--- src/rtl/msgpass_rd_addr_gen_pkg.sv ---
// msgPass_config_pkg: shared sizing and FSM state type for the message-pass read-address generator.
package msgPass_config_pkg;
    localparam int MSGPASS_BUFF_ADDR_WIDTH    = 4;
    localparam int MSGPASS_RDGEN_CH_NUM       = 2;
    localparam int MSGPASS_RDGEN_STRIDE_WIDTH = 2;

    typedef enum logic {IDLE, RUN} rdgen_state_t;
endpackage

--- src/rtl/msgpass_rd_addr_chan.sv ---
// msgpass_rd_addr_chan: one read channel walking [base, last] with stride, optional looping and DRC hold.
module msgpass_rd_addr_chan
    import msgPass_config_pkg::*;
#(
    parameter int ADDR_WIDTH   = MSGPASS_BUFF_ADDR_WIDTH,
    parameter int STRIDE_WIDTH = MSGPASS_RDGEN_STRIDE_WIDTH
) (
    input  logic                    sys_clk,
    input  logic                    rst,
    input  logic                    start,
    input  logic                    stop,
    input  logic [ADDR_WIDTH-1:0]   baseAddr,
    input  logic [ADDR_WIDTH-1:0]   lastAddr,
    input  logic [STRIDE_WIDTH-1:0] stride,
    input  logic                    loopEn,
    input  logic                    isDrc,
    output logic [ADDR_WIDTH-1:0]   addr,
    output logic                    addrVld,
    output logic                    busy,
    output logic                    done,
    output logic                    cfgErr
);
    localparam int AW1 = ADDR_WIDTH + 1;

    rdgen_state_t            state;
    logic [ADDR_WIDTH-1:0]   baseQ;
    logic [ADDR_WIDTH-1:0]   lastQ;
    logic [STRIDE_WIDTH-1:0] strideQ;
    logic                    loopQ;
    logic [ADDR_WIDTH:0]     nxt;

    // One extra bit so an overshoot past 2^ADDR_WIDTH ends the pass instead of wrapping
    assign nxt = AW1'(addr) + AW1'(strideQ) + AW1'(1);

    always_ff @(posedge sys_clk) begin
        if (rst) begin
            state   <= IDLE;
            addr    <= '0;
            addrVld <= 1'b0;
            busy    <= 1'b0;
            done    <= 1'b0;
            cfgErr  <= 1'b0;
            baseQ   <= '0;
            lastQ   <= '0;
            strideQ <= '0;
            loopQ   <= 1'b0;
        end else begin
            done   <= 1'b0;
            cfgErr <= 1'b0;
            case (state)
                IDLE: begin
                    if (start && !stop) begin
                        baseQ   <= baseAddr;
                        lastQ   <= lastAddr;
                        strideQ <= stride;
                        loopQ   <= loopEn;
                        if (baseAddr <= lastAddr) begin
                            state   <= RUN;
                            addr    <= baseAddr;
                            addrVld <= 1'b1;
                            busy    <= 1'b1;
                        end else begin
                            cfgErr <= 1'b1;
                        end
                    end
                end
                RUN: begin
                    if (stop) begin
                        state   <= IDLE;
                        addrVld <= 1'b0;
                        busy    <= 1'b0;
                    end else if (!isDrc) begin
                        if (nxt <= {1'b0, lastQ}) begin
                            addr <= nxt[ADDR_WIDTH-1:0];
                        end else if (loopQ) begin
                            addr <= baseQ;
                        end else begin
                            state   <= IDLE;
                            addrVld <= 1'b0;
                            busy    <= 1'b0;
                            done    <= 1'b1;
                        end
                    end
                end
                default: state <= IDLE;
            endcase
        end
    end
endmodule

--- src/rtl/msgpass_rd_addr_gen.sv ---
// msgpass_rd_addr_gen: CH_NUM independent read-address channels feeding the message-pass buffer read ports.
module msgpass_rd_addr_gen
    import msgPass_config_pkg::*;
#(
    parameter int ADDR_WIDTH   = MSGPASS_BUFF_ADDR_WIDTH,
    parameter int CH_NUM       = MSGPASS_RDGEN_CH_NUM,
    parameter int STRIDE_WIDTH = MSGPASS_RDGEN_STRIDE_WIDTH
) (
    input  logic                           sys_clk,
    input  logic                           rst,
    input  logic [CH_NUM-1:0]              start_i,
    input  logic [CH_NUM-1:0]              stop_i,
    input  logic [CH_NUM*ADDR_WIDTH-1:0]   base_addr_i,
    input  logic [CH_NUM*ADDR_WIDTH-1:0]   last_addr_i,
    input  logic [CH_NUM*STRIDE_WIDTH-1:0] stride_i,
    input  logic [CH_NUM-1:0]              loop_en_i,
    input  logic [CH_NUM-1:0]              is_drc_i,
    output logic [CH_NUM*ADDR_WIDTH-1:0]   addr_o,
    output logic [CH_NUM-1:0]              addr_vld_o,
    output logic [CH_NUM-1:0]              busy_o,
    output logic [CH_NUM-1:0]              done_o,
    output logic [CH_NUM-1:0]              cfg_err_o
);
    for (genvar c = 0; c < CH_NUM; c++) begin : gCh
        msgpass_rd_addr_chan #(
            .ADDR_WIDTH  (ADDR_WIDTH),
            .STRIDE_WIDTH(STRIDE_WIDTH)
        ) uChan (
            .sys_clk (sys_clk),
            .rst     (rst),
            .start   (start_i[c]),
            .stop    (stop_i[c]),
            .baseAddr(base_addr_i[c*ADDR_WIDTH +: ADDR_WIDTH]),
            .lastAddr(last_addr_i[c*ADDR_WIDTH +: ADDR_WIDTH]),
            .stride  (stride_i[c*STRIDE_WIDTH +: STRIDE_WIDTH]),
            .loopEn  (loop_en_i[c]),
            .isDrc   (is_drc_i[c]),
            .addr    (addr_o[c*ADDR_WIDTH +: ADDR_WIDTH]),
            .addrVld (addr_vld_o[c]),
            .busy    (busy_o[c]),
            .done    (done_o[c]),
            .cfgErr  (cfg_err_o[c])
        );
    end
endmodule
--- config.mk ---
export PLATFORM = ihp-sg13g2
export DESIGN_NAME = msgpass_rd_addr_gen
export DESIGN_NICKNAME = d
export VERILOG_FILES = /design/src/rtl/msgpass_rd_addr_gen_pkg.sv /design/src/rtl/msgpass_rd_addr_chan.sv /design/src/rtl/msgpass_rd_addr_gen.sv
export SDC_FILE = /design/constraint.sdc
export NUM_CORES = 1
export LEC_CHECK = 0
export BUFFER_PORTS_ARGS = -buffer_cell sg13g2_buf_2
export CAP_MARGIN = 20
export CORE_MARGIN = 20
export CORE_UTILIZATION = 25
export DETAILED_ROUTE_END_ITERATION = 6
export SLEW_MARGIN = 5
export SYNTH_ARGS = -nofsm -noshare
export SYNTH_HDL_FRONTEND = slang
export SYNTH_SLANG_ARGS = --single-unit
--- constraint.sdc ---
create_clock -name sys_clk -period 1.87 [get_ports sys_clk]
set_input_delay 0.0935 -clock sys_clk [delete_from_list [all_inputs] [get_ports sys_clk]]
set_output_delay 0.0935 -clock sys_clk [all_outputs]
set_load 0.1 [all_outputs]
--- ihp-sg13g2_excerpts/config.mk ---
# From ihp-sg13g2/config.mk (excerpt)
# The design's config.mk overrides what is set with ?=.
export DONT_USE_CELLS += \
sg13g2_lgcp_1 \
sg13g2_sighold \
sg13g2_slgcp_1 \
sg13g2_dfrbp_2
export MIN_ROUTING_LAYER    ?= Metal2
export MAX_ROUTING_LAYER    ?= Metal5
--- ihp-sg13g2_excerpts/tech.lef ---
# From ihp-sg13g2/lef/sg13g2_tech.lef (excerpt)
LAYER Metal1
  TYPE ROUTING ;
  DIRECTION HORIZONTAL ;
  PITCH 0.42 ;
  WIDTH 0.16 ;
END Metal1
LAYER Metal2
  TYPE ROUTING ;
  DIRECTION VERTICAL ;
  PITCH 0.48 ;
  WIDTH 0.20 ;
END Metal2
LAYER Metal3
  TYPE ROUTING ;
  DIRECTION HORIZONTAL ;
  PITCH 0.42 ;
  WIDTH 0.20 ;
END Metal3
LAYER Metal4
  TYPE ROUTING ;
  DIRECTION VERTICAL ;
  PITCH 0.48 ;
  WIDTH 0.20 ;
END Metal4
LAYER Metal5
  TYPE ROUTING ;
  DIRECTION HORIZONTAL ;
  PITCH 0.42 ;
  WIDTH 0.20 ;
END Metal5
# From ihp-sg13g2/lef/sg13g2_stdcell.lef (excerpt)
SITE CoreSite
  CLASS CORE ;
  SIZE 0.48 BY 3.78 ;
END CoreSite
--- ihp-sg13g2_excerpts/setRC.tcl ---
# From ihp-sg13g2/setRC.tcl (excerpt)
# kohm/um and pF/um, for estimates until the routed wires are extracted.
set_layer_rc -layer Metal2 -resistance 2.53519E-03 -capacitance 1.69121E-04
set_layer_rc -layer Metal3 -resistance 1.54329E-03 -capacitance 1.82832E-04
set_layer_rc -layer Metal4 -resistance 6.31424E-04 -capacitance 1.66454E-04
set_layer_rc -layer Metal5 -resistance 6.84051E-04 -capacitance 8.57431E-05
set_wire_rc -signal -resistance 2.07259E-03 -capacitance 1.73072E-04
set_wire_rc -clock -resistance 2.48603E-03 -capacitance 1.44812E-04
--- ihp-sg13g2_excerpts/cells.lib ---
/* Excerpt of the cell library that the flow read, with its values unchanged. It holds, for a
   selection of cell families, the type with the most instances after synthesis of run 1. It also
   covers part of the worst setup path after synthesis of run 1. Delay tables are given for some
   arcs of that path, cut to the rows and columns near its slews and loads. Of an arc's conditions,
   only those that set its delay on the path are kept. The other tables are samples, cut to their
   first index points. Everything else is left out. */
/* ihp-sg13g2/lib/sg13g2_stdcell_typ_1p20V_25C.lib */
library (sg13g2_stdcell_typ_1p20V_25C) {
  delay_model : table_lookup;
  capacitive_load_unit (1,pf);
  leakage_power_unit : "1pW";
  time_unit : "1ns";
  voltage_unit : "1V";
  nom_temperature : 25;
  nom_voltage : 1.2;
  operating_conditions (sg13g2_stdcell_typ_1p20V_25C) {
    process : 1;
    temperature : 25;
    voltage : 1.2;
  }
  lu_table_template (TIMING_DELAY_7x7ds1) {
    variable_1 : input_net_transition;
    variable_2 : total_output_net_capacitance;
  }
  power_lut_template (passive_POWER_7x1ds1) {
    variable_1 : input_transition_time;
  }
  cell (sg13g2_a21oi_1) {
    area : 9.072;
    cell_leakage_power : 114.477;
    pin (Y) {
      direction : "output";
      function : "!((A1*A2)+B1)";
    }
    pin (A1) {
      direction : "input";
      capacitance : 0.00301392;
    }
    pin (A2) {
      direction : "input";
      capacitance : 0.00304949;
    }
    pin (B1) {
      direction : "input";
      capacitance : 0.00287829;
    }
  }
  cell (sg13g2_a221oi_1) {
    area : 14.5152;
    pin (Y) {
      direction : "output";
      function : "!((A1*A2)+(B1*B2)+C1)";
      timing () {
        related_pin : "A2";
        timing_sense : negative_unate;
        timing_type : combinational;
        when : "(A1 * B1 * !B2 * !C1)";
        cell_rise (TIMING_DELAY_7x7ds1) {
          index_1 ("0.0186, 0.0966, 0.174");
          index_2 ("0.001, 0.0234, 0.039");
          values ( \
            "0.118621, 0.318279, 0.455509", \
            "0.148888, 0.349803, 0.48724", \
            "0.16945, 0.373222, 0.510878" \
          );
        }
      }
    }
    pin (A1) {
      direction : "input";
      capacitance : 0.00296655;
    }
    pin (A2) {
      direction : "input";
      capacitance : 0.00300247;
    }
    pin (B1) {
      direction : "input";
      capacitance : 0.00292453;
    }
    pin (B2) {
      direction : "input";
      capacitance : 0.00302059;
    }
    pin (C1) {
      direction : "input";
      capacitance : 0.0028559;
    }
  }
  cell (sg13g2_and2_1) {
    area : 9.072;
    pin (X) {
      direction : "output";
      function : "(A*B)";
      timing () {
        related_pin : "A";
        timing_sense : positive_unate;
        timing_type : combinational;
        cell_rise (TIMING_DELAY_7x7ds1) {
          index_1 ("0.0966, 0.174, 0.3294");
          index_2 ("0.001, 0.0234");
          values ( \
            "0.0984872, 0.168245", \
            "0.119611, 0.190195", \
            "0.149466, 0.222967" \
          );
        }
      }
    }
    pin (A) {
      direction : "input";
      capacitance : 0.00254256;
    }
    pin (B) {
      direction : "input";
      capacitance : 0.00253612;
    }
  }
  cell (sg13g2_buf_4) {
    area : 14.5152;
    pin (X) {
      direction : "output";
      function : "A";
      timing () {
        related_pin : "A";
        timing_sense : positive_unate;
        timing_type : combinational;
        cell_rise (TIMING_DELAY_7x7ds1) {
          index_1 ("0.0186, 0.0966");
          index_2 ("0.001, 0.0936, 0.156");
          values ( \
            "0.0708627, 0.146472, 0.190494", \
            "0.112562, 0.189354, 0.233147" \
          );
        }
      }
    }
    pin (A) {
      direction : "input";
      capacitance : 0.00370215;
    }
  }
  cell (sg13g2_dfrbpq_1) {
    area : 48.9888;
    cell_leakage_power : 510.516;
    pin (Q) {
      direction : "output";
      function : "IQ";
      timing () {
        related_pin : "CLK";
        timing_sense : non_unate;
        timing_type : rising_edge;
        cell_rise (TIMING_DELAY_7x7ds1) {
          index_1 ("0.0186, 0.0966, 0.174");
          index_2 ("0.0648, 0.108, 0.18");
          values ( \
            "0.336742, 0.456284, 0.655461", \
            "0.374646, 0.494267, 0.693571", \
            "0.400172, 0.519756, 0.718981" \
          );
        }
      }
    }
    pin (CLK) {
      direction : "input";
      capacitance : 0.00276968;
      internal_power () {
        rise_power (passive_POWER_7x1ds1) {
          index_1 ("0.0186, 0.0966");
          values ( \
            "0.0110468, 0.0106605" \
          );
        }
      }
    }
    pin (D) {
      direction : "input";
      capacitance : 0.00141962;
    }
    pin (RESET_B) {
      direction : "input";
      capacitance : 0.00508666;
    }
    ff (IQ,IQN) {
      clear : "RESET_B'";
      clocked_on : "CLK";
      next_state : "D";
    }
  }
  cell (sg13g2_inv_1) {
    area : 5.4432;
    cell_leakage_power : 63.0032;
    pin (Y) {
      direction : "output";
      function : "!(A)";
    }
    pin (A) {
      direction : "input";
      capacitance : 0.00286745;
    }
  }
  cell (sg13g2_nand2_1) {
    area : 7.2576;
    cell_leakage_power : 81.2456;
    pin (Y) {
      direction : "output";
      function : "!(A*B)";
    }
    pin (A) {
      direction : "input";
      capacitance : 0.00288593;
    }
    pin (B) {
      direction : "input";
      capacitance : 0.00297812;
    }
  }
  cell (sg13g2_nor4_1) {
    area : 10.8864;
    pin (Y) {
      direction : "output";
      function : "!(A+B+C+D)";
      timing () {
        related_pin : "C";
        timing_sense : negative_unate;
        timing_type : combinational;
        cell_fall (TIMING_DELAY_7x7ds1) {
          index_1 ("0.0186, 0.0966");
          index_2 ("0.001, 0.0234");
          values ( \
            "0.0292068, 0.0805655", \
            "0.0591846, 0.127837" \
          );
        }
      }
    }
    pin (A) {
      direction : "input";
      capacitance : 0.00298675;
    }
    pin (B) {
      direction : "input";
      capacitance : 0.003003;
    }
    pin (C) {
      direction : "input";
      capacitance : 0.00297233;
    }
    pin (D) {
      direction : "input";
      capacitance : 0.00283259;
    }
  }
  cell (sg13g2_o21ai_1) {
    area : 9.072;
    cell_leakage_power : 126.64;
    pin (Y) {
      direction : "output";
      function : "!((A1+A2)*B1)";
    }
    pin (A1) {
      direction : "input";
      capacitance : 0.00337155;
    }
    pin (A2) {
      direction : "input";
      capacitance : 0.0033406;
    }
    pin (B1) {
      direction : "input";
      capacitance : 0.00320963;
    }
  }
  cell (sg13g2_xor2_1) {
    area : 14.5152;
    pin (X) {
      direction : "output";
      function : "(A^B)";
      timing () {
        related_pin : "A";
        timing_sense : positive_unate;
        timing_type : combinational;
        when : "!B";
        cell_rise (TIMING_DELAY_7x7ds1) {
          index_1 ("0.3294, 0.6408");
          index_2 ("0.001, 0.0234, 0.039");
          values ( \
            "0.170334, 0.302101, 0.392365", \
            "0.222817, 0.356297, 0.446345" \
          );
        }
      }
    }
    pin (A) {
      direction : "input";
      capacitance : 0.00574527;
    }
    pin (B) {
      direction : "input";
      capacitance : 0.00513561;
    }
  }
}
# [Yosys cells after proc, flatten, opt, wreduce, memory -nomap -nowiden]
# Cells that the tools add are included.
[classes] add_sub_neg=4 n_reduce_logical=14 muxes=46 n_eq_ne=16 order_cmp=4 bitwise=4
[ops] cell="$mux W4" count=12
[ops] cell="$mux W1" count=28
[ops] cell="$ne A3 B3 Y1 const B" count=8
[ops] cell="$reduce_and A5 Y1" count=4
[ops] cell="$pmux W4 S2" count=2
[ops] cell="$add A4 B2 Y5" count=2
[ops] cell="$add A5 B1 Y5 const B" count=2
[ops] cell="$le A5 B4 Y1" count=2
[ops] cell="$reduce_or A5 Y1" count=2
[ops] cell="$le A4 B4 Y1" count=2
[ops] cell="$ne A2 B1 Y1 const B" count=4
[ops] cell="$ne A2 B2 Y1 const B" count=4
[ops] cell="$pmux W1 S2" count=4
[ops] cell="$reduce_or A3 Y1" count=2
[ops] cell="$not A1 Y1" count=4
[ops] cell="$reduce_and A2 Y1" count=2
[ops] cell="$logic_and A1 B1 Y1" count=2
[ops] cell="$logic_not A1 Y1" count=2
[totals] reg_bits=38 output_inout_bits=16

# [Logic depth before layout (Yosys ltp)]
# Gate-level depths: netlist of run 1.
[depth] depth_word=7 ltp_mapped=9 depth_no_buf=8

# [Modules after synthesis]
# Synthesis of run 1 repeated with hierarchy kept, for this count alone.
[hier_totals] cells_unflattened=298 hier_area_um2=4203.8
[modules_own_cells] mod="msgpass_rd_addr_chan at gCh[0].uChan" n_inst=1 area_each_um2=2122.8 cells_per_inst=151
[modules_own_cells] mod="msgpass_rd_addr_chan at gCh[1].uChan" n_inst=1 area_each_um2=2081.0 cells_per_inst=147

# [Least setup slack after synthesis of run 1]
# Ideal clock, no wire load.
[synth_path] path_kind="reg-to-reg" from="register gCh[1].uChan.addr[1]" to="register gCh[1].uChan.addr[0]" t_arrival_ns=1.769 setup_time_ns=0.118 path_stages_with_launch=10 slack_ns=-0.017 period_less_slack_ns=1.887 required_ns=1.752 cell_sequence="dfrbpq_1 -> xor2_1 -> and3_1 -> nor4_1 -> a221oi_1 -> and2_1 -> buf_4 -> mux2_1 -> nor3_1 -> mux2_2"
[synth_between] elab_chain_cells=7 elab_cells_between_ends=9 cone_classes="add/sub: 2; order compare: 1; eq/ne: 1; mux: 4; reduce/logical: 1"
[synth_lines] element="start, declared" line_no="msgpass_rd_addr_chan.sv:17" source="output logic [ADDR_WIDTH-1:0] addr,"
[synth_lines] element="start signal, assigned" line_no="msgpass_rd_addr_chan.sv:59" source="addr <= baseAddr;"
[synth_lines] element="start signal, assigned" line_no="msgpass_rd_addr_chan.sv:74" source="addr <= nxt[ADDR_WIDTH-1:0];"
[synth_lines] element="start signal, assigned" line_no="msgpass_rd_addr_chan.sv:76" source="addr <= baseQ;"
[synth_lines] element="$add A4 B2 Y5 (*)" line_no="msgpass_rd_addr_chan.sv:33" source="assign nxt = AW1'(addr) + AW1'(strideQ) + AW1'(1);"
[synth_lines] element="$add A5 B1 Y5 (*)" line_no="msgpass_rd_addr_chan.sv:33"
[synth_lines] element="$le A5 B4 Y1 (*)" line_no="msgpass_rd_addr_chan.sv:73" source="if (nxt <= {1'b0, lastQ}) begin"
[synth_lines] element="$mux W4" line_no="msgpass_rd_addr_chan.sv:73"
[synth_lines] element="$mux W4" line_no="msgpass_rd_addr_chan.sv:72" source="end else if (!isDrc) begin"
[synth_lines] element="$mux W4" line_no="msgpass_rd_addr_chan.sv:68" source="if (stop) begin"
[synth_lines] element="$pmux W4 S2" line_no="msgpass_rd_addr_chan.sv:50" source="case (state)"
# Mark *: on every way between the ends. The rest lies on a longest branch, timed or not. The select of a mux whose other input is x is not followed.
# A chain may end at the register's enable or synchronous reset.

# [Final worst setup path of run 1]
[layout_path] from="register gCh[0].uChan.strideQ[0]" to="register gCh[0].uChan.addr[1]"
[layout_between] elab_chain_cells=7 elab_cells_between_ends=9 cone_classes="add/sub: 2; order compare: 1; eq/ne: 1; mux: 4; reduce/logical: 1"
[layout_lines] element="start, declared" line_no="msgpass_rd_addr_chan.sv:28" source="logic [STRIDE_WIDTH-1:0] strideQ;"
[layout_lines] element="start signal, assigned" line_no="msgpass_rd_addr_chan.sv:55" source="strideQ <= stride;"
[layout_lines] element="$add A4 B2 Y5 (*)" line_no="msgpass_rd_addr_chan.sv:33"
[layout_lines] element="$add A5 B1 Y5 (*)" line_no="msgpass_rd_addr_chan.sv:33"
[layout_lines] element="$le A5 B4 Y1" line_no="msgpass_rd_addr_chan.sv:73"
[layout_lines] element="$mux W4" line_no="msgpass_rd_addr_chan.sv:73"
[layout_lines] element="$mux W4" line_no="msgpass_rd_addr_chan.sv:72"
[layout_lines] element="$mux W4" line_no="msgpass_rd_addr_chan.sv:68"
[layout_lines] element="$pmux W4 S2" line_no="msgpass_rd_addr_chan.sv:50"
[layout_lines] element="end signal, assigned" line_no="msgpass_rd_addr_chan.sv:59"
[layout_lines] element="end signal, assigned" line_no="msgpass_rd_addr_chan.sv:74"
[layout_lines] element="end signal, assigned" line_no="msgpass_rd_addr_chan.sv:76"
[layout_lines] element="end, declared" line_no="msgpass_rd_addr_chan.sv:17"
# Marks and branches as above.

# [Cells and area after synthesis of run 1, for the excerpt's cell types]
[synth_cell_usage] cell="nand2_1" count=69 area_um2=500.8
[synth_cell_usage] cell="a21oi_1" count=44 area_um2=399.2
[synth_cell_usage] cell="dfrbpq_1" count=38 area_um2=1861.6
[synth_cell_usage] cell="o21ai_1" count=23 area_um2=208.7
[synth_cell_usage] cell="inv_1" count=20 area_um2=108.9
[synth_cell_usage] cell="a221oi_1" count=9 area_um2=130.6
[synth_cell_usage] cell="and2_1" count=6 area_um2=54.4
[synth_cell_usage] cell="xor2_1" count=3 area_um2=43.5
[synth_cell_usage] cell="nor4_1" count=2 area_um2=21.8
[synth_cell_usage] cell="buf_4" count=1 area_um2=14.5
[synth_cell_usage] cell="other types (23)" count=120 area_um2=1190.1
[synth_cell_usage] cell="all cells" count=335 area_um2=4534.0

# [Cell delays on the worst setup path before layout of run 1]
# Ideal clock, no wire load.
[synth_launch] path_kind="reg-to-reg" launch_clock_arrival_ns=0.0000
[synth_path_arcs] cell="dfrbpq_1" pins="CLK -> Q" edges="rise -> rise" input_slew_ns=0.0000 fanout=5 load_cap_pF=0.1148 arc_delay_ns=0.4659 out_arrival_ns=0.4659
[synth_path_arcs] cell="xor2_1" pins="A -> X" edges="rise -> rise" input_slew_ns=0.4694 fanout=5 load_cap_pF=0.0194 arc_delay_ns=0.3029 out_arrival_ns=0.7688
[synth_path_arcs] cell="and3_1" pins="B -> X" edges="rise -> rise" input_slew_ns=0.2341 fanout=2 load_cap_pF=0.0087 arc_delay_ns=0.1928 out_arrival_ns=0.9616
[synth_path_arcs] cell="nor4_1" pins="C -> Y" edges="rise -> fall" input_slew_ns=0.0578 fanout=1 load_cap_pF=0.0030 arc_delay_ns=0.0495 out_arrival_ns=1.0111
[synth_path_arcs] cell="a221oi_1" pins="A2 -> Y" edges="fall -> rise" input_slew_ns=0.0603 fanout=2 load_cap_pF=0.0057 arc_delay_ns=0.1767 out_arrival_ns=1.1878
[synth_path_arcs] cell="and2_1" pins="A -> X" edges="rise -> rise" input_slew_ns=0.1415 fanout=1 load_cap_pF=0.0039 arc_delay_ns=0.1197 out_arrival_ns=1.3075
[synth_path_arcs] cell="buf_4" pins="A -> X" edges="rise -> rise" input_slew_ns=0.0339 fanout=6 load_cap_pF=0.0218 arc_delay_ns=0.0961 out_arrival_ns=1.4036
[synth_path_arcs] cell="mux2_1" pins="S -> X" edges="rise -> fall" input_slew_ns=0.0394 fanout=1 load_cap_pF=0.0030 arc_delay_ns=0.1535 out_arrival_ns=1.5571
[synth_path_arcs] cell="nor3_1" pins="B -> Y" edges="fall -> rise" input_slew_ns=0.0355 fanout=1 load_cap_pF=0.0028 arc_delay_ns=0.0929 out_arrival_ns=1.6500
[synth_path_arcs] cell="mux2_2" pins="A0 -> X" edges="rise -> rise" input_slew_ns=0.0770 fanout=1 load_cap_pF=0.0014 arc_delay_ns=0.1189 out_arrival_ns=1.7690
[synth_capture] t_arrival_ns=1.7690 required_ns=1.7520 slack_ns=-0.0170

==> metrics.txt, run 1 <==
status=finished, final reports clean; nets@finish=~450; DP HPWL=7700 microns; H-tree lvl count=3; CTS tree=built; Seq cells post-synth=38; post-route cell area=5390 sq um; unique cell type count in the Yosys netlist=33; number of gates resized after CTS=0; cts bufs inserted=9; hold path cells=3; YS warnings=1; Crit path largest cell delay=between 200 and 300 ps; Synth Area per Inst=13.5 sq um; largest net degree at the start of global routing=9; # DRC=0; min cycle time layout=1710 ps; post-synthesis cell count=335; hold-fix buffers at CTS=1; Cell Area, Placed=roughly 5100 sq um; post-synthesis sequential area ratio=41.1%; core area=17300 sq um; input/output buffers=45; worst-path cell chain=nor2_1, a21oi_1, nand3_1, and3_1, a221oi_1, buf_1, mux2_1, o21ai_1, a22oi_1; Commonest cells post-synth=nand2_1 (69), a21oi_1 (44), dfrbpq_1 (38); final setup fails=0; FP Rows=34; Tapcells=0; I/O pin count=46; total track usage=4.26%; clock skew=9.70 ps; Multi-input gate area=2390 sq um; crit start category=flip-flop; 1st-pass router iterations=4; die area=30500 sq um; die width=175 microns; Clock Path Buffers=2; Register Area=1860 sq um; Post-CTS Setup Inserts=0; post-synth top area share=41.1%; max-slew violations=0; area delta synth->final=18.8%; Via density=5.64; first-pass GRT wire length=15000 microns; Peak VDD IR=approximately 3700 uV; Leakage=755 nW; Clk Latency, worst-skew pair=230 ps; Syn Std Cell Area=4530 sq um; fin crit share=91.6%; MaxCap Viol Count=0; count leader, synth=nand2_1; Congestion Overflow GR=0; Fin Setup TNS=0 ps; vias in the first global route=2519; Iteration-0 DRC Markers=90; RSZ-0062 raised after global routing=no; Crit. End Element=flip-flop; Routed WL per cell=22.0 microns; Main synth FF type=dfrbpq_1; total power=0.00196 W; Slowest cell on crit path=dfrbpq_1; Worst Hold End=gCh[0].uChan.lastQ[2]$_SDFFE_PP0P_; hold wc startpoint=last_addr_i[2]; Initial Util=26.3%; Slew headroom=90.1%; post-route ant nets=0; r2r startpoint=gCh[0].uChan.strideQ[0]$_SDFFE_PP0P_; Sink Count=38; fillers=~1200; routed via count=2419; largest cells by area after synthesis=dfrbpq_1 (41%), nand2_1 (11%), a21oi_1 (8.8%), o21ai_1 (4.6%), nor3_1 (3.4%); global placement routability congestion=roughly 0.52; Setup CP Type=reg -> reg; PwrDens=364 nW/um^2; worst r2r dst=gCh[0].uChan.addr[1]$_SDFFE_PP0P_; Required @ worst endpoint=1970 ps; pins over their fanout limit=0; Max Fclk=584 MHz; Worst Hold Class=in -> reg; setup slack, reg-to-reg=160 ps; initial antenna violation count=0; layout cell share with drive strength beyond 1=14.0%; Slew @ Worst Pin=249 ps; clock root cell=buf_4; Worst EP arrival=1810 ps; Fin. Hold Viols=0; Critical Path Fanout Max=8; clock transition at the registers of the reported paths=around 50 ps; chip height=175 microns; FF-to-FF path depth=9; ANT cells=0; Total Wirelength=between 9000 and 10000 microns; Synth area leader=dfrbpq_1
==> layout make-up <==
type	instances	area share, %
multi-input cells	255	44.4
flip-flops and latches	38	34.6
repair buffers	62	10.5
tie cells	38	5.12
clock buffers	14	3.10
inverters	20	2.02
clock inverters	2	0.202
==> critical path, delay by kind of cell, from the launching register on <==
family,cells,cell delay (ps)
DFF,1,270
and+or+nand+nor,3,370
buffers and inverters,1,190
muxes,1,200
AOI/OAI and AO/OA,4,550
==> cells in the final DEF (no fill, tap or decap) <==
cell	instances
buf_2	45
or4_1	1
and3_1	5
nor2b_1	12
xor2_1	3
buf_1	18
a21oi_2	1
and4_1	1
o21ai_1	23
mux2_1	4
nand3_1	6
xnor2_1	3
dlygate4sd3_1	4
nor4_1	2
inv_1	22
a21oi_1	44
dfrbpq_2	1
nor4_2	2
nand4_1	3
a21o_1	2
nor3_2	1
nand3b_1	2
nor2_1	16
dfrbpq_1	37
a221oi_1	9
mux2_2	1
nand2_1	69
nand2b_1	11
a22oi_1	4
or2_1	5
buf_4	9
or3_1	2
nor3_1	17
tiehi	38
and2_1	6
==> per-stage QoR <==
stage                     hold slack [ps]  setup slack [ps]  util, %  std cells
after global placement                238               231     29.8        409
after CTS                            8.73               180     30.9        426
after global routing                 13.5              15.2     31.2        429
final                                32.2               158     31.2        429
after floorplan                       152               119        -        372
after detailed placement              244               211     29.8        409
==> flip-flops by register name (all words and copies together), names as in the netlist <==
register / count
gCh.uChan.done: 2
gCh.uChan.cfgErr: 2
gCh.uChan.state: 2
gCh.uChan.lastQ: 8
gCh.uChan.addrVld: 2
gCh.uChan.addr: 8
gCh.uChan.loopQ: 2
gCh.uChan.baseQ: 8
gCh.uChan.strideQ: 4
==> worst max path at each step <==
stage	startpoint	endpoint	cells past startpoint	slack (ps)
after floorplan	gCh[0].uChan.addr[0]$_SDFFE_PP0P_	gCh[0].uChan.addr[2]$_SDFFE_PP0P_	9	120
after global placement	gCh[0].uChan.strideQ[0]$_SDFFE_PP0P_	gCh[0].uChan.addr[1]$_SDFFE_PP0P_	9	230
after detailed placement	gCh[0].uChan.strideQ[0]$_SDFFE_PP0P_	gCh[0].uChan.addr[1]$_SDFFE_PP0P_	9	210
after CTS	gCh[0].uChan.strideQ[0]$_SDFFE_PP0P_	gCh[0].uChan.addr[1]$_SDFFE_PP0P_	9	180
after global routing	gCh[0].uChan.strideQ[0]$_SDFFE_PP0P_	gCh[0].uChan.addr[1]$_SDFFE_PP0P_	9	20
final	gCh[0].uChan.strideQ[0]$_SDFFE_PP0P_	gCh[0].uChan.addr[1]$_SDFFE_PP0P_	9	160
==> cells by family after synthesis <==
group,after synthesis,share of synthesized area [%]
AND/OR/NAND/NOR,161,30.7
AO/OA/AOI/OAI,83,18.1
buffers and inverters,41,6.00
flip-flops,38,41.1
XOR/XNOR,6,1.92
multiplexers,5,2.04
other,1,0.160
==> report_power, final <==
group / switching, W / internal (W)
sequential: 0.0000315 / 0.00115
combinational: 0.000237 / 0.000129
clock: 0.000198 / 0.000210
total: 0.000467 / 0.00149
==> routing by layer <==
metal	track usage (%)	routed length (microns)	up-vias
Metal5	0	0	-
Metal4	0	88	0
Metal3	7.70	4560	33
Metal2	9.50	4810	1073
Metal1	-	-	1313
Note: power is estimated with default switching activity, not from simulation.
==> run 2, diff against run 1 <==
--- a/config.mk
+++ b/config.mk
@@ -9,6 +9,7 @@
 export CAP_MARGIN = 20
 export CORE_MARGIN = 20
 export CORE_UTILIZATION = 25
+export CTS_BUF_LIST = sg13g2_buf_4 sg13g2_buf_8 sg13g2_buf_16
 export DETAILED_ROUTE_END_ITERATION = 6
 export SLEW_MARGIN = 5
 export SYNTH_ARGS = -nofsm -noshare
==> run 2 against run 1 <==
Die area stayed put; utilization down 0.052 points; non-clock buffer count unchanged; wire length fell by 0.23%; cell count unchanged; first-iteration DRC count unchanged; count of clock-buffer cells in the layout is 5 lower.
==> metrics.txt, run 2 (synthesized netlist as in run 1, its figures left out) <==
core area=17300 sq um (unchanged); Congestion Overflow GR=0 (unchanged); cell family with most CP delay=compound AO/OA/AOI/OAI gates; Slew headroom=90.1% (unchanged); first-pass GRT wire length=15000 microns (about the same); chip height=175 microns (unchanged); Critical Path Fanout Max=8 (unchanged); Sink Count=38 (unchanged); layout cell share with drive strength beyond 1=14.0% (unchanged); die area=30500 sq um (unchanged); RSZ-0062 raised after global routing=no; Leakage=755 nW (about the same); WP depth=9 (unchanged); Routed WL per cell=22.0 microns (-0.23%); H-tree lvl count=3 (unchanged); Required @ worst endpoint=1970 ps (about the same); Via density=5.63 (-0.12%); I/O pin count=46 (unchanged); initial antenna violation count=0 (unchanged); Worst Hold End=gCh[0].uChan.lastQ[2]$_SDFFE_PP0P_; Initial Util=26.3% (unchanged); total track usage=4.25% (about the same); most frequent cells in the layout=nand2_1 (69), buf_2 (45), a21oi_1 (44), tiehi (38), dfrbpq_1 (37); hold wc startpoint=last_addr_i[2]; MaxCap Viol Count=0 (unchanged); Top Usage Layer GRT=Metal2; nets@finish=454 (unchanged); Iteration-0 DRC Markers=90 (unchanged); cts bufs inserted=9 (unchanged); Clock Path Buffers=2 (unchanged); die width=175 microns (unchanged); DP HPWL=7700 microns (unchanged); r2r startpoint=gCh[0].uChan.strideQ[0]$_SDFFE_PP0P_; grt Metal4 use=0% (unchanged); number of gates resized after CTS=0 (unchanged); clock skew=10.6 ps (+0.875 ps); FP Rows=34 (unchanged); input/output buffers=45 (unchanged); 1st-pass router iterations=4 (unchanged); ANT cells=0 (unchanged); Placed Instances=409 (unchanged); pins over their fanout limit=0 (unchanged); Largest regs=gCh.uChan.addr: 8 flops, gCh.uChan.baseQ: 8 flops, gCh.uChan.lastQ: 8 flops; Worst Hold Class=in -> reg; Post-Layout Cell Count=429 (unchanged); status=finished, final reports clean; Crit. End Element=flip-flop; Crit path largest cell delay=270 ps (about the same); hold path cells=3 (unchanged); post-route ant nets=0 (unchanged); Tapcells=0 (unchanged); GR Util Metal3=7.69% (-0.011 points); largest net degree at the start of global routing=9 (unchanged); max-slew violations=0 (unchanged); area delta synth->final=18.6%; clock root cell=buf_4; CTS tree=built; clock transition at the registers of the reported paths=50 ps (about the same); CP Buf/Inv Count=1 (unchanged); Max Fclk=583 MHz (-0.12%); Worst EP arrival=1810 ps (about the same); worst-path cell chain=nor2_1, a21oi_1, nand3_1, and3_1, a221oi_1, buf_1, mux2_1, o21ai_1, a22oi_1; vias in the first global route=2518 (-0.040%); PwrDens=360 nW/um^2 (-0.95%); Peak VDD IR=3710 uV (-0.30%); Metal2 global-route usage=9.50% (unchanged); routed via count=2416 (-0.12%); Total Wirelength=9440 microns (-0.23%); fin crit share=91.7% (+0.11 points); Clk Latency, worst-skew pair=230 ps (about the same); final setup fails=0 (unchanged); Fin. Hold Viols=0 (unchanged); setup slack, reg-to-reg=160 ps (about the same); most common cell after layout, fill and taps aside=nand2_1; Fin Setup TNS=0 ps (unchanged); crit start category=flip-flop; min cycle time layout=1710 ps (+2.13 ps); # DRC=0 (unchanged); global placement routability congestion=0.519 (unchanged); Slowest cell on crit path=dfrbpq_1; Setup CP Type=reg -> reg; fin util=31.1% (-0.052 points); Slew @ Worst Pin=249 ps (-0.000238 ps); worst r2r dst=gCh[0].uChan.addr[1]$_SDFFE_PP0P_; FF-to-FF path depth=9 (unchanged)
[run 2: changes by cell type in the layout (fill, tap and decap cells not counted), sizes merged]
| cell | delta |
|---|---|
| buf | -5 |
| inv | +5 |
[run 2: per-stage QoR]
| step | power, W | area [sq um] | setup slack (ps) | hold slack, ps |
|---|---|---|---|---|
| 2_1_floorplan | 0.00147 | 4800 | 119 | 152 |
| 3_3_place_gp | 0.00155 | 5140 | 231 | 238 |
| 3_5_place_dp | 0.00156 | 5140 | 211 | 244 |
| 4_1_cts | 0.00195 | 5330 | 179 | 8.37 |
| 5_1_grt | 0.00203 | 5380 | 14.5 | 12.9 |
| 6_report | 0.00194 | 5380 | 155 | 31.7 |
[run 2: timing repair]
action                    in CTS  in global routing
setup buffers                  0                  0
hold buffers                   1                  3
hold endpoints to repair       2                  3
[run 2: worst min-delay path, delay by kind of cell]
family          cells  cell delay (ps)
buf+inv             1               60
compound gates      1               50
simple gates        1               30
[run 2: worst max path at each step]
stage,startpoint,end,slack [ps]
2_1_floorplan,gCh[0].uChan.addr[0]$_SDFFE_PP0P_,gCh[0].uChan.addr[2]$_SDFFE_PP0P_,120
3_3_place_gp,gCh[0].uChan.strideQ[0]$_SDFFE_PP0P_,gCh[0].uChan.addr[1]$_SDFFE_PP0P_,230
3_5_place_dp,gCh[0].uChan.strideQ[0]$_SDFFE_PP0P_,gCh[0].uChan.addr[1]$_SDFFE_PP0P_,210
4_1_cts,gCh[0].uChan.strideQ[0]$_SDFFE_PP0P_,gCh[0].uChan.addr[1]$_SDFFE_PP0P_,180
5_1_grt,gCh[0].uChan.strideQ[0]$_SDFFE_PP0P_,gCh[0].uChan.addr[1]$_SDFFE_PP0P_,10
6_report,gCh[0].uChan.strideQ[0]$_SDFFE_PP0P_,gCh[0].uChan.addr[1]$_SDFFE_PP0P_,160
[run 2: cell type report]
class | count | area (sq um)
Timing Repair Buffer | 62 | 568
Tie cell | 38 | 276
Clock inverter | 7 | 38.1
Multi-Input combinational cell | 255 | 2390
Inverter | 20 | 109
Sequential cell | 38 | 1860
Clock buffer | 9 | 131
Fill cell | 1187 | 11900
[run 2: per-layer routing]
layer | routed length (microns) | vias to the layer above
Metal4 | 115 | 0
Metal5 | 0 | -
Metal1 | - | 1314
Metal3 | 4570 | 35
Metal2 | 4760 | 1067
[run 2: power breakdown]
part / total [W] / switching, W / internal [W]
clock: 0.000387 / 0.000199 / 0.000188
sequential: 0.00118 / 0.0000314 / 0.00115
combinational: 0.000366 / 0.000237 / 0.000129
total: 0.00194 / 0.000467 / 0.00147
==> run 3, diff against run 2 <==
--- a/config.mk
+++ b/config.mk
@@ -5,6 +5,7 @@
 export SDC_FILE = /design/constraint.sdc
 export NUM_CORES = 1
 export LEC_CHECK = 0
+export ABC_AREA = 1
 export BUFFER_PORTS_ARGS = -buffer_cell sg13g2_buf_2
 export CAP_MARGIN = 20
 export CORE_MARGIN = 20
@@ -14,4 +15,5 @@
 export SLEW_MARGIN = 5
 export SYNTH_ARGS = -nofsm -noshare
 export SYNTH_HDL_FRONTEND = slang
+export SYNTH_HIERARCHICAL = 1
 export SYNTH_SLANG_ARGS = --single-unit
==> constraint.sdc (replaced) <==
create_clock -name sys_clk -period 2.1 [get_ports sys_clk]
set_input_delay 0.105 -clock sys_clk [delete_from_list [all_inputs] [get_ports sys_clk]]
set_output_delay 0.105 -clock sys_clk [all_outputs]
set_load 0.1 [all_outputs]
==> run 3 against run 2 <==
Clock skew shrank 8.2 ps; critical path type unchanged; utilization shrank 0.22 points; non-clock buffer count down 8; sequential cell count unchanged.
==> metrics.txt, run 3 <==
Setup crit start=gCh[0].uChan/addr[1]$_SDFFE_PP0P_; chip height=168 microns (-3.7%); most common cell after layout, fill and taps aside=inv_1; clock skew=2.36 ps (-8.21 ps); post-synth top area share=45.3% (+4.3 points); crit start category=flip-flop; Synth area leader=dfrbpq_1; die area=28300 sq um (-7.3%); Slew @ Worst Pin=296 ps (+46.8 ps); I/O pin count=46 (unchanged); H-tree lvl count=3 (unchanged); Max Fclk=662 MHz (+13%); PnR worst setup slack=589 ps (+433 ps); Fin Setup TNS=0 ps (unchanged); YS warnings=5 (+4); FP Rows=33 (-2.9%); Via density=5.28 (-6.2%); post-synthesis cell count=307 (-8.4%); Clock Path Buffers=2 (unchanged); fin crit share=72.0% (-20 points); input/output buffers=45 (unchanged); FF-to-FF path depth=14 (+5); worst setup path endpoint=gCh[0].uChan/addr[2]$_SDFFE_PP0P_; final setup fails=0 (unchanged); area delta synth->final=19.9%; core area=15900 sq um (-7.8%); ANT cells=0 (unchanged); Slew headroom=88.2% (-1.9 points); Sink Count=38 (unchanged); Peak VDD IR=12900 uV (+250%); largest cells by area after synthesis=dfrbpq_1 (45%), o21ai_1 (8.0%), nand2_1 (7.6%), nand3_1 (6.6%), inv_1 (6.5%); PwrDens=345 nW/um^2 (-4.3%); Congestion Overflow GR=0 (unchanged); post-synthesis sequential area ratio=45.3% (+4.3 points); global placement routability congestion=0.523 (+0.81%); unique cell type count in the Yosys netlist=24 (-27%); 1st-pass router iterations=4 (unchanged); Iteration-0 DRC Markers=84 (-6.7%); clock transition at the registers of the reported paths=40 ps (about the same); Fin. Hold Viols=0 (unchanged); status=finished, final reports clean; die width=168 microns (-3.7%); setup slack, reg-to-reg=590 ps (+430 ps); Setup CP Type=reg -> reg; r2r startpoint=gCh[0].uChan/addr[1]$_SDFFE_PP0P_; vias in the first global route=2228 (-12%); Critical Path Fanout Max=6 (-2); pins over their fanout limit=0 (unchanged); layout cell share with drive strength beyond 1=20.3% (+6.3 points); DP HPWL=6970 microns (-9.5%); Main synth FF type=dfrbpq_1; CTS tree=built; post-route cell area=4920 sq um (-8.4%); post-route ant nets=0 (unchanged); Worst EP arrival=1620 ps (-190 ps); Leakage=700 nW (-7.3%); routed via count=2113 (-13%); # DRC=0 (unchanged); Synth Area per Inst=13.4 sq um (-1.1%); total track usage=4.18% (-0.077 points); nets@finish=430 (-5.3%); cts bufs inserted=9 (unchanged); Commonest cells post-synth=inv_1 (49), nand2_1 (43), dfrbpq_1 (38); Crit. End Element=flip-flop; Cell Area, Placed=4780 sq um (-7.0%); hold-fix buffers at CTS=0 (-1); count leader, synth=inv_1; Clk Latency, worst-skew pair=230 ps (about the same); max-slew violations=0 (unchanged); RSZ-0062 raised after global routing=no; worst r2r dst=gCh[0].uChan/addr[2]$_SDFFE_PP0P_; Initial Util=25.8% (-0.46 points); number of gates resized after CTS=0 (unchanged); first-pass GRT wire length=13300 microns (-11%); min cycle time layout=1510 ps (-203 ps); Required @ worst endpoint=2210 ps (+240 ps); Worst Hold Class=in -> reg; MaxCap Viol Count=0 (unchanged); largest net degree at the start of global routing=9 (unchanged); clock root cell=buf_4; initial antenna violation count=0 (unchanged); Tapcells=0 (unchanged); Largest regs=gCh.uChan/addr: 8 flops, gCh.uChan/baseQ: 8 flops, gCh.uChan/lastQ: 8 flops; Seq cells post-synth=38 (unchanged); Syn Std Cell Area=4110 sq um (-9.4%); Post-CTS Setup Inserts=0 (unchanged); Routed WL per cell=20.8 microns (-5.3%); most frequent cells in the layout=inv_1 (51), buf_2 (45), nand2_1 (43), dfrbpq_1 (38), tiehi (38); Total Wirelength=8330 microns (-12%); Place WS=620 ps (+410 ps); hold_ws=54.3 ps (+22.6 ps)
[run 3: how the worst min path moves through the flow]
stage,endpoint,depth (start not counted),startpoint,slack [ps]
after floorplan,gCh[0].uChan/state$_SDFF_PP0_,1,rst,160
after global placement,gCh[0].uChan/baseQ[2]$_SDFFE_PP0P_,2,gCh[0].uChan/baseQ[2]$_SDFFE_PP0P_,280
after detailed placement,gCh[0].uChan/baseQ[2]$_SDFFE_PP0P_,2,gCh[0].uChan/baseQ[2]$_SDFFE_PP0P_,280
after CTS,gCh[1].uChan/state$_SDFF_PP0_,2,rst,40
after global routing,gCh[0].uChan/state$_SDFF_PP0_,2,rst,40
final,gCh[1].uChan/state$_SDFF_PP0_,2,rst,50
[run 3: logic make-up (layout without fill, tap and decap cells)]
logic type / after synthesis / after routing / share of synthesized area, %
simple gates: 134 / 134 / 27.7
buf+inv: 59 / 116 / 8.30
compound gates: 66 / 66 / 15.5
flops: 38 / 38 / 45.3
other cells: 2 / 38 / 0.353
xor+xnor: 8 / 8 / 2.83
[run 3: cell type report]
type | instances | area, sq um
fillers | 1106 | 11000
multi-input cells | 208 | 1890
flip-flops and latches | 38 | 1860
repair buffers | 54 | 474
inverters | 51 | 281
tie cells | 38 | 276
clock buffers | 9 | 131
clock inverters | 2 | 10.9
[run 3: worst max-delay path, cell delays in order, from the launching register on]
cell and delay [ps]:
dfrbpq_1 250, xor2_1 130, nand2_1 60, nand2_1 70, nand2_1 80, nand2_1 70, a21oi_2 70, nand2_2 60
nand3_1 210, nand2_2 90, nand2_2 100, nand2_2 70, inv_2 40, nor2_1 60, nor2_1 40
[run 3: metal layers]
layer | part of all wire [%] | vias up | wire length, microns | GRT usage [%]
Metal5 | 0 | - | 0 | 0
Metal4 | 1.3 | 0 | 105 | 0
Metal3 | 49 | 24 | 4060 | 7.45
Metal2 | 50 | 926 | 4170 | 9.46
Metal1 | - | 1163 | - | -
[run 3: through the flow]
step           utilization [%]  total power, W  instances
2_1_floorplan                -         0.00130        343
3_3_place_gp              30.0         0.00138        389
3_5_place_dp              30.0         0.00138        389
4_1_cts                   30.9         0.00172        400
5_1_grt                   30.9         0.00178        400
6_report                  30.9         0.00170        400
[run 3: power breakdown]
group	total, W	internal (W)	switching [W]
clock network	0.000323	0.000160	0.000162
logic	0.000320	0.0000996	0.000221
registers	0.00105	0.00103	0.0000229
